### src/rtl/pkt_tx_scheduler_pkg.sv
// Shared parameters and helpers for the packet transmit scheduler.
package pkt_tx_scheduler_pkg;

  localparam int BYTE_LEN           = 8;
  localparam int PACKET_BUFFER_SIZE = 2048;

  typedef logic [BYTE_LEN-1:0] byte_t;

  function automatic int clog2(input int value);
    int r;
    r = 0;
    for (int i = 0; i < 31; i++) begin
      if ((1 << i) < value) r = i + 1;
    end
    return r;
  endfunction

endpackage

### src/rtl/pkt_tx_scheduler_desc_fifo.sv
// Synchronous descriptor FIFO; a push while full is refused even if a pop
// happens in the same cycle.
module desc_fifo
  import pkt_tx_scheduler_pkg::*;
#(
  parameter int WIDTH = 22,
  parameter int DEPTH = 4,
  localparam int PW   = clog2(DEPTH),
  localparam int CW   = clog2(DEPTH) + 1
) (
  input  logic             clk,
  input  logic             rst_n,
  input  logic             push_i,
  input  logic             pop_i,
  input  logic [WIDTH-1:0] data_i,
  output logic [WIDTH-1:0] data_o,
  output logic             full_o,
  output logic [CW-1:0]    count_o
);

  logic [WIDTH-1:0] mem_q [DEPTH];
  logic [PW-1:0]    wr_ptr_q;
  logic [PW-1:0]    rd_ptr_q;
  logic [CW-1:0]    count_q;
  logic             push_ok;
  logic             pop_ok;

  assign full_o  = (count_q == CW'(DEPTH));
  assign push_ok = push_i && !full_o;
  assign pop_ok  = pop_i && (count_q != '0);
  assign data_o  = mem_q[rd_ptr_q];
  assign count_o = count_q;

  always_ff @(posedge clk) begin
    if (push_ok) mem_q[wr_ptr_q] <= data_i;
  end

  always_ff @(posedge clk) begin
    if (!rst_n) begin
      wr_ptr_q <= '0;
      rd_ptr_q <= '0;
      count_q  <= '0;
    end else begin
      if (push_ok) wr_ptr_q <= wr_ptr_q + PW'(1);
      if (pop_ok)  rd_ptr_q <= rd_ptr_q + PW'(1);
      count_q <= count_q + CW'(push_ok) - CW'(pop_ok);
    end
  end

endmodule

### src/rtl/pkt_tx_scheduler.sv
// Packet transmit scheduler: queues byte-range descriptors and launches them
// to the memory streamer. Define PKT_TX_SCHEDULER_IFG_EN to add an inter-frame gap.
module pkt_tx_scheduler
  import pkt_tx_scheduler_pkg::*;
#(
  parameter int RAM_SIZE   = PACKET_BUFFER_SIZE,
  parameter int DESC_DEPTH = 4,
  parameter int IFG_CYCLES = 48,
  localparam int AW        = clog2(RAM_SIZE),
  localparam int CW        = clog2(DESC_DEPTH) + 1
) (
  input  logic          clk,
  input  logic          rst_n,
  input  logic          desc_we,
  input  logic [AW-1:0] desc_start,
  input  logic [AW-1:0] desc_end,
  output logic          desc_full,
  output logic [CW-1:0] desc_count,
  output logic          desc_drop,
  input  logic          tx_enable,
  output logic          stream_start,
  output logic [AW-1:0] stream_read_start,
  output logic [AW-1:0] stream_read_end,
  input  logic          stream_outclk,
  output logic          pkt_done,
  output logic          busy
);

`ifdef PKT_TX_SCHEDULER_IFG_EN
  localparam int GW = clog2(IFG_CYCLES + 1);
  typedef enum logic [1:0] {ST_IDLE = 2'd0, ST_STREAM = 2'd1, ST_GAP = 2'd2} state_t;
  logic [GW-1:0] gap_q;
`else
  typedef enum logic {ST_IDLE = 1'b0, ST_STREAM = 1'b1} state_t;
`endif

  state_t          state_q;
  logic [AW-1:0]   rem_q;
  logic [AW-1:0]   rd_start_q;
  logic [AW-1:0]   rd_end_q;
  logic            stream_start_q;
  logic            pkt_done_q;
  logic            drop_q;
  logic [2*AW-1:0] head;
  logic [AW-1:0]   head_start;
  logic [AW-1:0]   head_end;
  logic [AW-1:0]   push_len;
  logic            push_req;
  logic            launch;

  // Lengths wrap modulo the buffer size, so a range may cross address zero.
  assign push_len   = desc_end - desc_start;
  assign push_req   = desc_we && !desc_full && (push_len != '0);
  assign launch     = (state_q == ST_IDLE) && tx_enable && (desc_count != '0);
  assign head_start = head[2*AW-1:AW];
  assign head_end   = head[AW-1:0];

  desc_fifo #(.WIDTH(2 * AW), .DEPTH(DESC_DEPTH)) u_desc_fifo (
    .clk     (clk),
    .rst_n   (rst_n),
    .push_i  (push_req),
    .pop_i   (launch),
    .data_i  ({desc_start, desc_end}),
    .data_o  (head),
    .full_o  (desc_full),
    .count_o (desc_count)
  );

  always_ff @(posedge clk) begin
    if (!rst_n) begin
      state_q        <= ST_IDLE;
      rem_q          <= '0;
      rd_start_q     <= '0;
      rd_end_q       <= '0;
      stream_start_q <= 1'b0;
      pkt_done_q     <= 1'b0;
      drop_q         <= 1'b0;
`ifdef PKT_TX_SCHEDULER_IFG_EN
      gap_q          <= '0;
`endif
    end else begin
      stream_start_q <= 1'b0;
      pkt_done_q     <= 1'b0;
      drop_q         <= desc_we && !push_req;
      case (state_q)
        ST_IDLE: begin
          if (launch) begin
            state_q        <= ST_STREAM;
            stream_start_q <= 1'b1;
            rd_start_q     <= head_start;
            rd_end_q       <= head_end;
            rem_q          <= head_end - head_start;
          end
        end
        ST_STREAM: begin
          if (stream_outclk) begin
            rem_q <= rem_q - AW'(1);
            if (rem_q == AW'(1)) begin
              pkt_done_q <= 1'b1;
`ifdef PKT_TX_SCHEDULER_IFG_EN
              state_q    <= ST_GAP;
              gap_q      <= GW'(IFG_CYCLES);
`else
              state_q    <= ST_IDLE;
`endif
            end
          end
        end
`ifdef PKT_TX_SCHEDULER_IFG_EN
        ST_GAP: begin
          gap_q <= gap_q - GW'(1);
          if (gap_q == GW'(1)) state_q <= ST_IDLE;
        end
`endif
        default: state_q <= ST_IDLE;
      endcase
    end
  end

  assign stream_start      = stream_start_q;
  assign stream_read_start = rd_start_q;
  assign stream_read_end   = rd_end_q;
  assign pkt_done          = pkt_done_q;
  assign desc_drop         = drop_q;
  assign busy              = (state_q != ST_IDLE);

endmodule

### config.mk
export PLATFORM = ihp-sg13g2
export DESIGN_NAME = pkt_tx_scheduler
export DESIGN_NICKNAME = d
export VERILOG_FILES = /design/src/rtl/pkt_tx_scheduler_pkg.sv /design/src/rtl/pkt_tx_scheduler_desc_fifo.sv /design/src/rtl/pkt_tx_scheduler.sv
export SDC_FILE = /design/constraint.sdc
export NUM_CORES = 1
export LEC_CHECK = 0
export BUFFER_PORTS_ARGS = -buffer_cell sg13g2_buf_2
export CAP_MARGIN = 40
export CORE_MARGIN = 17
export CORE_UTILIZATION = 50
export DETAILED_ROUTE_END_ITERATION = 10
export PLACE_DENSITY = 0.78
export SLEW_MARGIN = 20
export SYNTH_ARGS = -nofsm -noshare
export SYNTH_HDL_FRONTEND = slang
export SYNTH_SLANG_ARGS = --single-unit
### constraint.sdc
create_clock -name clk -period 2 [get_ports clk]
set_input_delay 0.4 -clock clk [delete_from_list [all_inputs] [get_ports clk]]
set_output_delay 0.4 -clock clk [all_outputs]
set_load 0.02 [all_outputs]
==> results of run 1 <==
==> cell families (layout without fill, tap and decap cells) <==
kind of cell,count (synthesis),count (layout),synth area share (%)
AND/OR/NAND/NOR,144,144,10.0
flip-flops,134,134,51.2
AO/OA/AOI/OAI,116,116,8.93
multiplexers,113,113,19.4
buffers and inverters,71,216,7.27
XOR/XNOR,27,27,3.06
other,1,134,0.0567
==> routing by layer <==
metal   part of all wire, %  GRT usage [%]
Metal5                 0.21              0
Metal4                  3.0          0.166
Metal3                   43           13.5
Metal2                   54           21.5
==> area by class of cell <==
type / instances / area (um^2)
Tie cell: 134 / 973
Inverter: 25 / 142
Multi-Input combinational cell: 400 / 5310
Clock inverter: 6 / 32.7
Clock buffer: 49 / 1500
Sequential cell: 134 / 6570
Fill cell: 1162 / 8890
Timing Repair Buffer: 136 / 1280
==> per-stage QoR <==
step / worst slack (ps) / hold WS, ps / cells
2_1_floorplan: 122 / 282 / 739
3_3_place_gp: -26.2 / 297 / 817
3_5_place_dp: -117 / 300 / 817
4_1_cts: 0.849 / 171 / 872
5_1_grt: -24.2 / 172 / 884
6_report: 91.3 / 197 / 884
==> synth_stat cells (all sizes together), types with 5 or more instances <==
master,number
mux4,22
a221oi,7
nor2b,8
buf,46
inv,25
xnor2,20
nor4,8
a21oi,38
and2,6
mux2,91
nand3,5
nor2,36
nand2b,17
nor3,8
a21o,7
xor2,7
nand2,41
o21ai,54
a22oi,10
dfrbpq,134
==> critical path, delay by kind of cell (launching register included) <==
kind,cells,cell delay [ps]
compound gates,5,730
mux,1,250
simple gates,3,320
buf+inv,1,140
flops,1,240
xor+xnor,1,110
==> how the worst max path moves through the flow <==
stage	startpoint	slack, ps	to	cells past startpoint
2_1_floorplan	desc_end[1]	120	u_desc_fifo.mem_q[0][7]	13
3_3_place_gp	desc_end[0]	-30	u_desc_fifo.mem_q[1][8]	12
3_5_place_dp	desc_end[0]	-120	u_desc_fifo.mem_q[1][18]	12
4_1_cts	register	0.8	rem_q[8]	11
5_1_grt	register	-20	rem_q[8]	11
6_report	register	90	rem_q[8]	11
==> flip-flops by register name, indices dropped and copies added, names as in the netlist, named ones only <==
register / flops
desc_drop: 1
stream_read_end: 11
pkt_done: 1
u_desc_fifo.mem_q: 88
u_desc_fifo.wr_ptr_q: 2
rem_q: 11
stream_start: 1
stream_read_start: 11
u_desc_fifo.count_o: 3
busy: 1
u_desc_fifo.rd_ptr_q: 2
==> power by group <==
group | internal (uW) | switching [uW]
Sequential | 4920 | 371
Combinational | 1440 | 1350
Clock | 2380 | 1000
==> what timing repair did <==
action / 4_1_cts / 5_1_grt
pin swaps: 0 / 7
gates resized for setup: 2 / 5
setup buffers: 0 / 12
endpoints found under the setup margin: 3 / 4
==> flow_summary.ini, run 1 <==
[synth]
synth.area.top_cells = dfrbpq_1 (51%), mux2_1 (13%), mux4_1 (6.5%)
ys_seq_area_share_pct = 51.2
avgSynthCellArea_um2 = 21.1
synth_area_mm2 = 0.0128
synth.top_cell.area_share_pct = 51.2
yosysWarnings = 1
ys_seq_elements = 134
synth_cells = 606
synth_top_area_cell = dfrbpq_1
yosys_most_used_dff = dfrbpq_1
yosysUniqueCellTypes = 39

[cells_and_area]
fin_util_pct = 64.0
final_cell_mix = tiehi (134), dfrbpq_1 (132), mux2_1 (91), buf_2 (63), buf_1 (57)
num_antenna_cells = 0
drive_gt1_share_pct = 16.7
fin_area_mm2 = 0.0158
nNetsFinal = 907
final_common_cell = tiehi
area_growth_pct = 23.4

[clock_network]
clock_latency_ps = 370
clock_path_buffers = 3
cts.sinks = 134
clkTransAtPathRegs_ps = 20
clockRootBuffer = buf_8
hold_buffers = 0
htreeDepth = 5
cts_tree = built
cts_buffers = 49

[sta]
fmax_ghz = 0.524
fin_skew_ps = 6.47
rsz0062_at_grt = true
fin_setup_tns_ps = 0
min_period_ps = 1910
fin_crit_sh_pct = 95.4
drv_slew = 0
tightest_slew_ps = 361
drv_fanout = 1
max_slew_margin_pct = 85.6
finalSetupViolCount = 0
finalHoldViolations = 0

[global_routing]
grt_usage_pct = 8.58
antenna_found_initial = 0
first_global_vias = 5377
grt_pass1_wl_um = 36800
grt_max_degree = 17
grt_overflow = 0

[detailed_routing]
drt_iter0_drc = 401
vias = 5211
dr_wl_metal3_um = 10100
viasPerCell = 5.89
firstDrtPassIters = 4
wl_per_cell_um = 26.5
ant_nets = 0
post-route-drc-count = 0
drt-metal2-wl_um = 12500
wl_um = 23400
dr_wl_metal4_um = 693

[worst_setup_path]
cpMaxStageDelayCell = mux4_1
path_common_cell = o21ai_1
critPathMaxStageDelay_ps = 250
crit_arrival_ps = 2150
required_ps = 2240
cp_max_fo = 5
rr_worst_depth = 11
cp-start-kind = register
timing_worst_setup_path_type = reg -> reg
rrSetupSlack_ps = 90
r2r-end = rem_q[8]
worst_setup_path_end_kind = register
worstPathCellList = buf_4 -> mux4_1 -> nand2b_2 -> o21ai_1 -> a21o_2 -> or2_2 -> o21ai_1 -> o21ai_1 -> xnor2_1 -> a221oi_1 -> nor2_1

[placed_design]
gp_congestion = 0.501
placed_area_mm2 = 0.0141
place.detailed.hpwl_um = 17800
port_buffers = 56

[run_status]
outcome = complete, but fails checks
violations = fanout limit

[floorplanning]
ioPinCount = 57
die_h_um = 194
start_util_pct = 51.9
core_area_mm2 = 0.0247
tapcell.inserted = 0
die_area_mm2 = 0.0377
rows = 41
die_w_um = 194

[min_path]
hold_class = in -> reg
worstHoldPathCells = 2
min_from = desc_we
whs_endpoint = desc_drop

[power_and_ir_drop]
power_density_mw_per_mm2 = 725
peakVddDrop_v = 0.0182
finalPower_uw = 11500
leakage_uw = 0.676

[flow_run]
max_cap_violations = 0
Power figures use the tool's default switching activity.
==> inputs of run 2 (changes only) <==
--- a/config.mk
+++ b/config.mk
@@ -10,7 +10,7 @@
 export CORE_MARGIN = 17
 export CORE_UTILIZATION = 50
 export DETAILED_ROUTE_END_ITERATION = 10
-export PLACE_DENSITY = 0.78
+export PLACE_DENSITY_LB_ADDON = 0.3
 export SLEW_MARGIN = 20
 export SYNTH_ARGS = -nofsm -noshare
 export SYNTH_HDL_FRONTEND = slang
==> run 2 against run 1 <==
The flow still finishes with violations (fanout limit); clock-buffer cell count unchanged; clock skew up 13 ps; power down 0.96%; flip-flop and latch count unchanged; maximum frequency up 1.9%; utilization down 0.23 points; critical path depth up 2; via count down 1.6%; worst setup slack better by 36 ps; combinational power down 3%; wire length down 1.7%; global-route usage down 0.17 points; largest cell class unchanged; highest routed layer unchanged.
==> flow_summary.ini, run 2 (synthesized netlist as in run 1, its figures left out) <==
[sta]
min_period_ps = 1870
fin_crit_sh_pct = 93.6
fin_skew_ps = 19.2
layout_setup_ws_ps = 128
drv_fanout = 1
fmax_ghz = 0.534
finalHoldViolations = 0
max_slew_margin_pct = 86.6
drv_slew = 0
rsz0062_at_grt = false
tightest_slew_ps = 335
finalSetupViolCount = 0

[cells_and_area]
final_cell_mix = tiehi (134), dfrbpq_1 (133), mux2_1 (91), buf_2 (59), buf_1 (57)
drive_gt1_share_pct = 16.3
final.fill_count = 1145
top_register = u_desc_fifo.mem_q
stdcell_count = 880
num_antenna_cells = 0
fin_util_pct = 63.8
nNetsFinal = 903
largest_reg_flops = 88
final_common_cell = tiehi
area_growth_pct = 23.0

[worst_setup_path]
cp-start-kind = register
cpMaxStageDelayCell = mux4_1
worst_setup_path_end_kind = register
worstPathCellList = buf_8 -> buf_8 -> buf_2 -> mux4_1 -> xnor2_1 -> nand3_1 -> buf_4 -> nor4_2 -> nor4_2 -> nand2_2 -> xnor2_1 -> o21ai_1 -> and2_1
timing_worst_setup_path_type = reg -> reg
required_ps = 2260
critPathMaxStageDelay_ps = 310
cp_max_fo = 8
crit_arrival_ps = 2140
rr_worst_depth = 13
r2r-end = rem_q[9]
rrSetupSlack_ps = 130

[floorplanning]
die_w_um = 194
ioPinCount = 57
rows = 41
die_area_mm2 = 0.0377
tapcell.inserted = 0
die_h_um = 194
start_util_pct = 51.9
core_area_mm2 = 0.0247

[global_routing]
first_global_vias = 5259
grt_overflow = 0
grt_pass1_wl_um = 36100
grt_usage_pct = 8.41
grt_max_degree = 17
antenna_found_initial = 0

[detailed_routing]
drt-metal2-wl_um = 12600
vias = 5128
dr_wl_metal3_um = 9630
ant_nets = 0
drt_iter0_drc = 244
wl_um = 23000
firstDrtPassIters = 5
dr_wl_metal4_um = 709
highest_layer = Metal5
viasPerCell = 5.83
wl_per_cell_um = 26.1
post-route-drc-count = 0

[clock_network]
clockRootBuffer = buf_8
cts.sinks = 134
clkTransAtPathRegs_ps = 30
cts_tree = built
clock_path_buffers = 3
cts_buffers = 49
htreeDepth = 5
hold_buffers = 0
clock_latency_ps = 380

[min_path]
hold_class = in -> reg
min_from = desc_we
worstHoldPathCells = 2
whs_endpoint = desc_drop

[power_and_ir_drop]
peakVddDrop_v = 0.0111
power_density_mw_per_mm2 = 721
leakage_uw = 0.684
finalPower_uw = 11400

[run_status]
outcome = complete, but fails checks
violations = fanout limit

[placed_design]
gp_congestion = 0.484
place.detailed.hpwl_um = 17800
dp_slack_ps = -127
dp_cells = 823
port_buffers = 56

[flow_run]
max_cap_violations = 0
## run 2: final cells by class
| class | count | area [um^2] | share of cell area (%) |
|---|---|---|---|
| Timing Repair Buffer | 132 | 1230 | 7.78 |
| Sequential cell | 134 | 6570 | 41.7 |
| Tie cell | 134 | 973 | 6.17 |
| Multi-Input combinational cell | 400 | 5310 | 33.7 |
| Inverter | 25 | 142 | 0.898 |
| Clock inverter | 6 | 32.7 | 0.207 |
| Clock buffer | 49 | 1500 | 9.55 |
## run 2: metal layers
metal,up-vias,track usage [%]
Metal2,2310,21.8
Metal5,-,0
Metal3,124,12.7
Metal1,2685,-
Metal4,9,0.0236
## run 2: how the worst max path moves through the flow
| stage | from | endpoint | cells past startpoint |
|---|---|---|---|
| 6_report | register | rem_q[9] | 13 |
| 5_1_grt | register | rem_q[8] | 12 |
| 4_1_cts | register | rem_q[9] | 11 |
| 3_5_place_dp | desc_end[0] | u_desc_fifo.mem_q[1][21] | 12 |
| 3_3_place_gp | desc_end[0] | u_desc_fifo.mem_q[1][21] | 12 |
| 2_1_floorplan | desc_end[1] | u_desc_fifo.mem_q[0][7] | 13 |
## run 2: critical path: cells and delay by family, from the launching register on
| kind | cells | cell delay [ps] |
|---|---|---|
| and+or+nand+nor | 5 | 470 |
| buffers and inverters | 4 | 420 |
| muxes | 1 | 310 |
| xor gates and xnor gates | 2 | 270 |
| DFF | 1 | 180 |
| AOI/OAI and AO/OA | 1 | 100 |
## run 2: metrics by stage
step	area [um^2]	TNS, ps	hold slack, ps
after floorplan	13800	0	282
final	15800	0	188
after global placement	14200	-2010	297
after global routing	15800	0	124
after CTS	15700	0	174
after detailed placement	14200	-6320	303
## run 2: what timing repair did
item                       4_1_cts  5_1_grt
setup buffers                    0        2
gates resized for setup          0        3
setup endpoints to repair        0        4
## run 2: power by group
part / switching (uW) / total (uW) / internal, uW
clock network: 966 / 3340 / 2380
registers: 364 / 5290 / 4920
logic: 1340 / 2730 / 1390
==> inputs of run 3 (changes only) <==
==> constraint.sdc (replaced) <==
create_clock -name clk -period 2 [get_ports clk]
set_input_delay 0.5 -clock clk [delete_from_list [all_inputs] [get_ports clk]]
set_output_delay 0.5 -clock clk [all_outputs]
set_load 0.02 [all_outputs]
==> run 3 against run 2 <==
The run still ends with fanout limit unresolved; hold slack improved by 110 ps; non-clock buffer count increased by 11; critical path depth decreased by 1; maximum frequency increased by 0.35%; first-iteration DRC count increased by 16%; cell area increased by 0.86%; critical path type unchanged; sequential share of layout area decreased by 0.36 points; clock skew decreased by 12 ps.
==> flow_summary.ini, run 3 (synthesized netlist as in run 1, its figures left out) <==
[floorplanning]
die_w_um = 194
ioPinCount = 57
start_util_pct = 51.9
die_area_mm2 = 0.0377
core_area_mm2 = 0.0247
rows = 41
die_h_um = 194
tapcell.inserted = 0

[global_routing]
grt-busiest-layer = Metal2
grt_usage_pct = 8.46
grt_max_degree = 17
grtUsagemetal2_pct = 21.8
grt_util_metal4_pct = 0.0118
antenna_found_initial = 0
grt_overflow = 0
first_global_vias = 5314
grt_pass1_wl_um = 36200
use_metal3_pct = 12.9

[cells_and_area]
drive_gt1_share_pct = 16.4
final_cell_mix = tiehi (134), dfrbpq_1 (133), mux2_1 (91), buf_1 (65), buf_2 (61)
seq_area_mm2 = 0.00657
nNetsFinal = 914
area_growth_pct = 24.0
num_antenna_cells = 0
fin_util_pct = 64.3
largest_reg_flops = 88
multiInputGateArea_mm2 = 0.00531
top_register = u_desc_fifo.mem_q
final_common_cell = tiehi
final.fill_count = 1184

[power_and_ir_drop]
power_density_mw_per_mm2 = 715
peakVddDrop_v = 0.0120
pwr-share-clk_pct = 29.5
swShare_pct = 23.4
power_frac_seq_pct = 46.5
combPwrFrac_pct = 24.0
p_sw_uw = 2660
leakage_uw = 0.667
p_int_uw = 8700

[clock_network]
cts.sinks = 134
clkTransAtPathRegs_ps = 30
hold_buffers = 0
htreeDepth = 5
cts_buffers = 49
clock_path_buffers = 3
cts_tree = built
clockRootBuffer = buf_8
clock_latency_ps = 370

[sta]
tightest_slew_ps = 349
fmax_ghz = 0.536
fin_skew_ps = 6.92
fin_setup_tns_ps = 0
fin_crit_sh_pct = 93.3
max_slew_margin_pct = 86.1
drv_fanout = 1
finalHoldViolations = 0
min_period_ps = 1870
hold_slack_ps = 301
drv_slew = 0
finalSetupViolCount = 0

[placed_design]
port_buffers = 56
gp_congestion = 0.494
place.detailed.hpwl_um = 17700

[worst_setup_path]
timing_worst_setup_path_type = reg -> reg
cp_max_fo = 8
required_ps = 2240
crit_arrival_ps = 2110
worst_setup_path_end_kind = register
cp-start-kind = register

[detailed_routing]
viasPerCell = 5.70
post-route-drc-count = 0
firstDrtPassIters = 4
drt-metal2-wl_um = 12700
wl_per_cell_um = 25.8
vias = 5081
dr_wl_metal3_um = 9850
ant_nets = 0
drt_iter0_drc = 283
dr_wl_metal4_um = 412
wl_um = 23000

[min_path]
hold_class = in -> reg

[run_status]
outcome = complete, but fails checks
violations = fanout limit

[flow_run]
max_cap_violations = 0
[run 3: worst paths after layout]
path | startpoint | to | slack, ps | cells past startpoint
hold reg to reg | stream_read_start[0] | stream_read_start[0] | 310 | 2
setup reg to reg | register | rem_q[10] | 130 | 12
setup / recovery | register | rem_q[10] | 130 | 12
hold / removal | desc_we | desc_drop | 300 | 2
[run 3: metal layers]
metal / part of all wire [%] / up-vias
Metal4: 1.8 / 7
Metal1: - / 2709
Metal5: 0.21 / -
Metal3: 43 / 88
Metal2: 55 / 2277
[run 3: repair_timing]
action	4_1_cts	5_1_grt
endpoints found under the setup margin	0	5
setup buffers	0	3
resized for setup	0	3
[run 3: layout make-up]
class / instances / area share [%]
Sequential cell: 134 / 41.3
Multi-Input combinational cell: 400 / 33.4
Clock buffer: 49 / 9.46
Timing Repair Buffer: 143 / 8.57
Tie cell: 134 / 6.12
Inverter: 25 / 0.891
Clock inverter: 6 / 0.206
[run 3: worst max-delay path, stage by stage, from the launching register on]
cell and delay [ps]:
dfrbpq_1 180, buf_8 100, buf_8 110, buf_2 110, mux4_1 300, xnor2_1 140
nand3_1 200, nor4_2 190, nor4_2 90, a21oi_1 80, a21oi_1 50, xnor2_1 110
o21ai_1 80
[run 3: metrics by stage]
step                worst slack, ps  total power (uW)  area, um^2  instances
floorplan                      21.7              7410       13800        739
global placement               -117              7900       14300        833
detailed placement             -158              8000       14300        833
CTS                            65.5             11400       15900        888
global route                  -18.4             11900       15900        891
finish                          134             11400       15900        891
[run 3: power by group through the flow]
stage	clock network, uW	registers (uW)	logic, uW
floorplan	0	5210	2190
global placement	0	5280	2620
detailed placement	0	5310	2690
CTS	3390	5290	2710
global route	3540	5360	2990
finish	3360	5280	2730
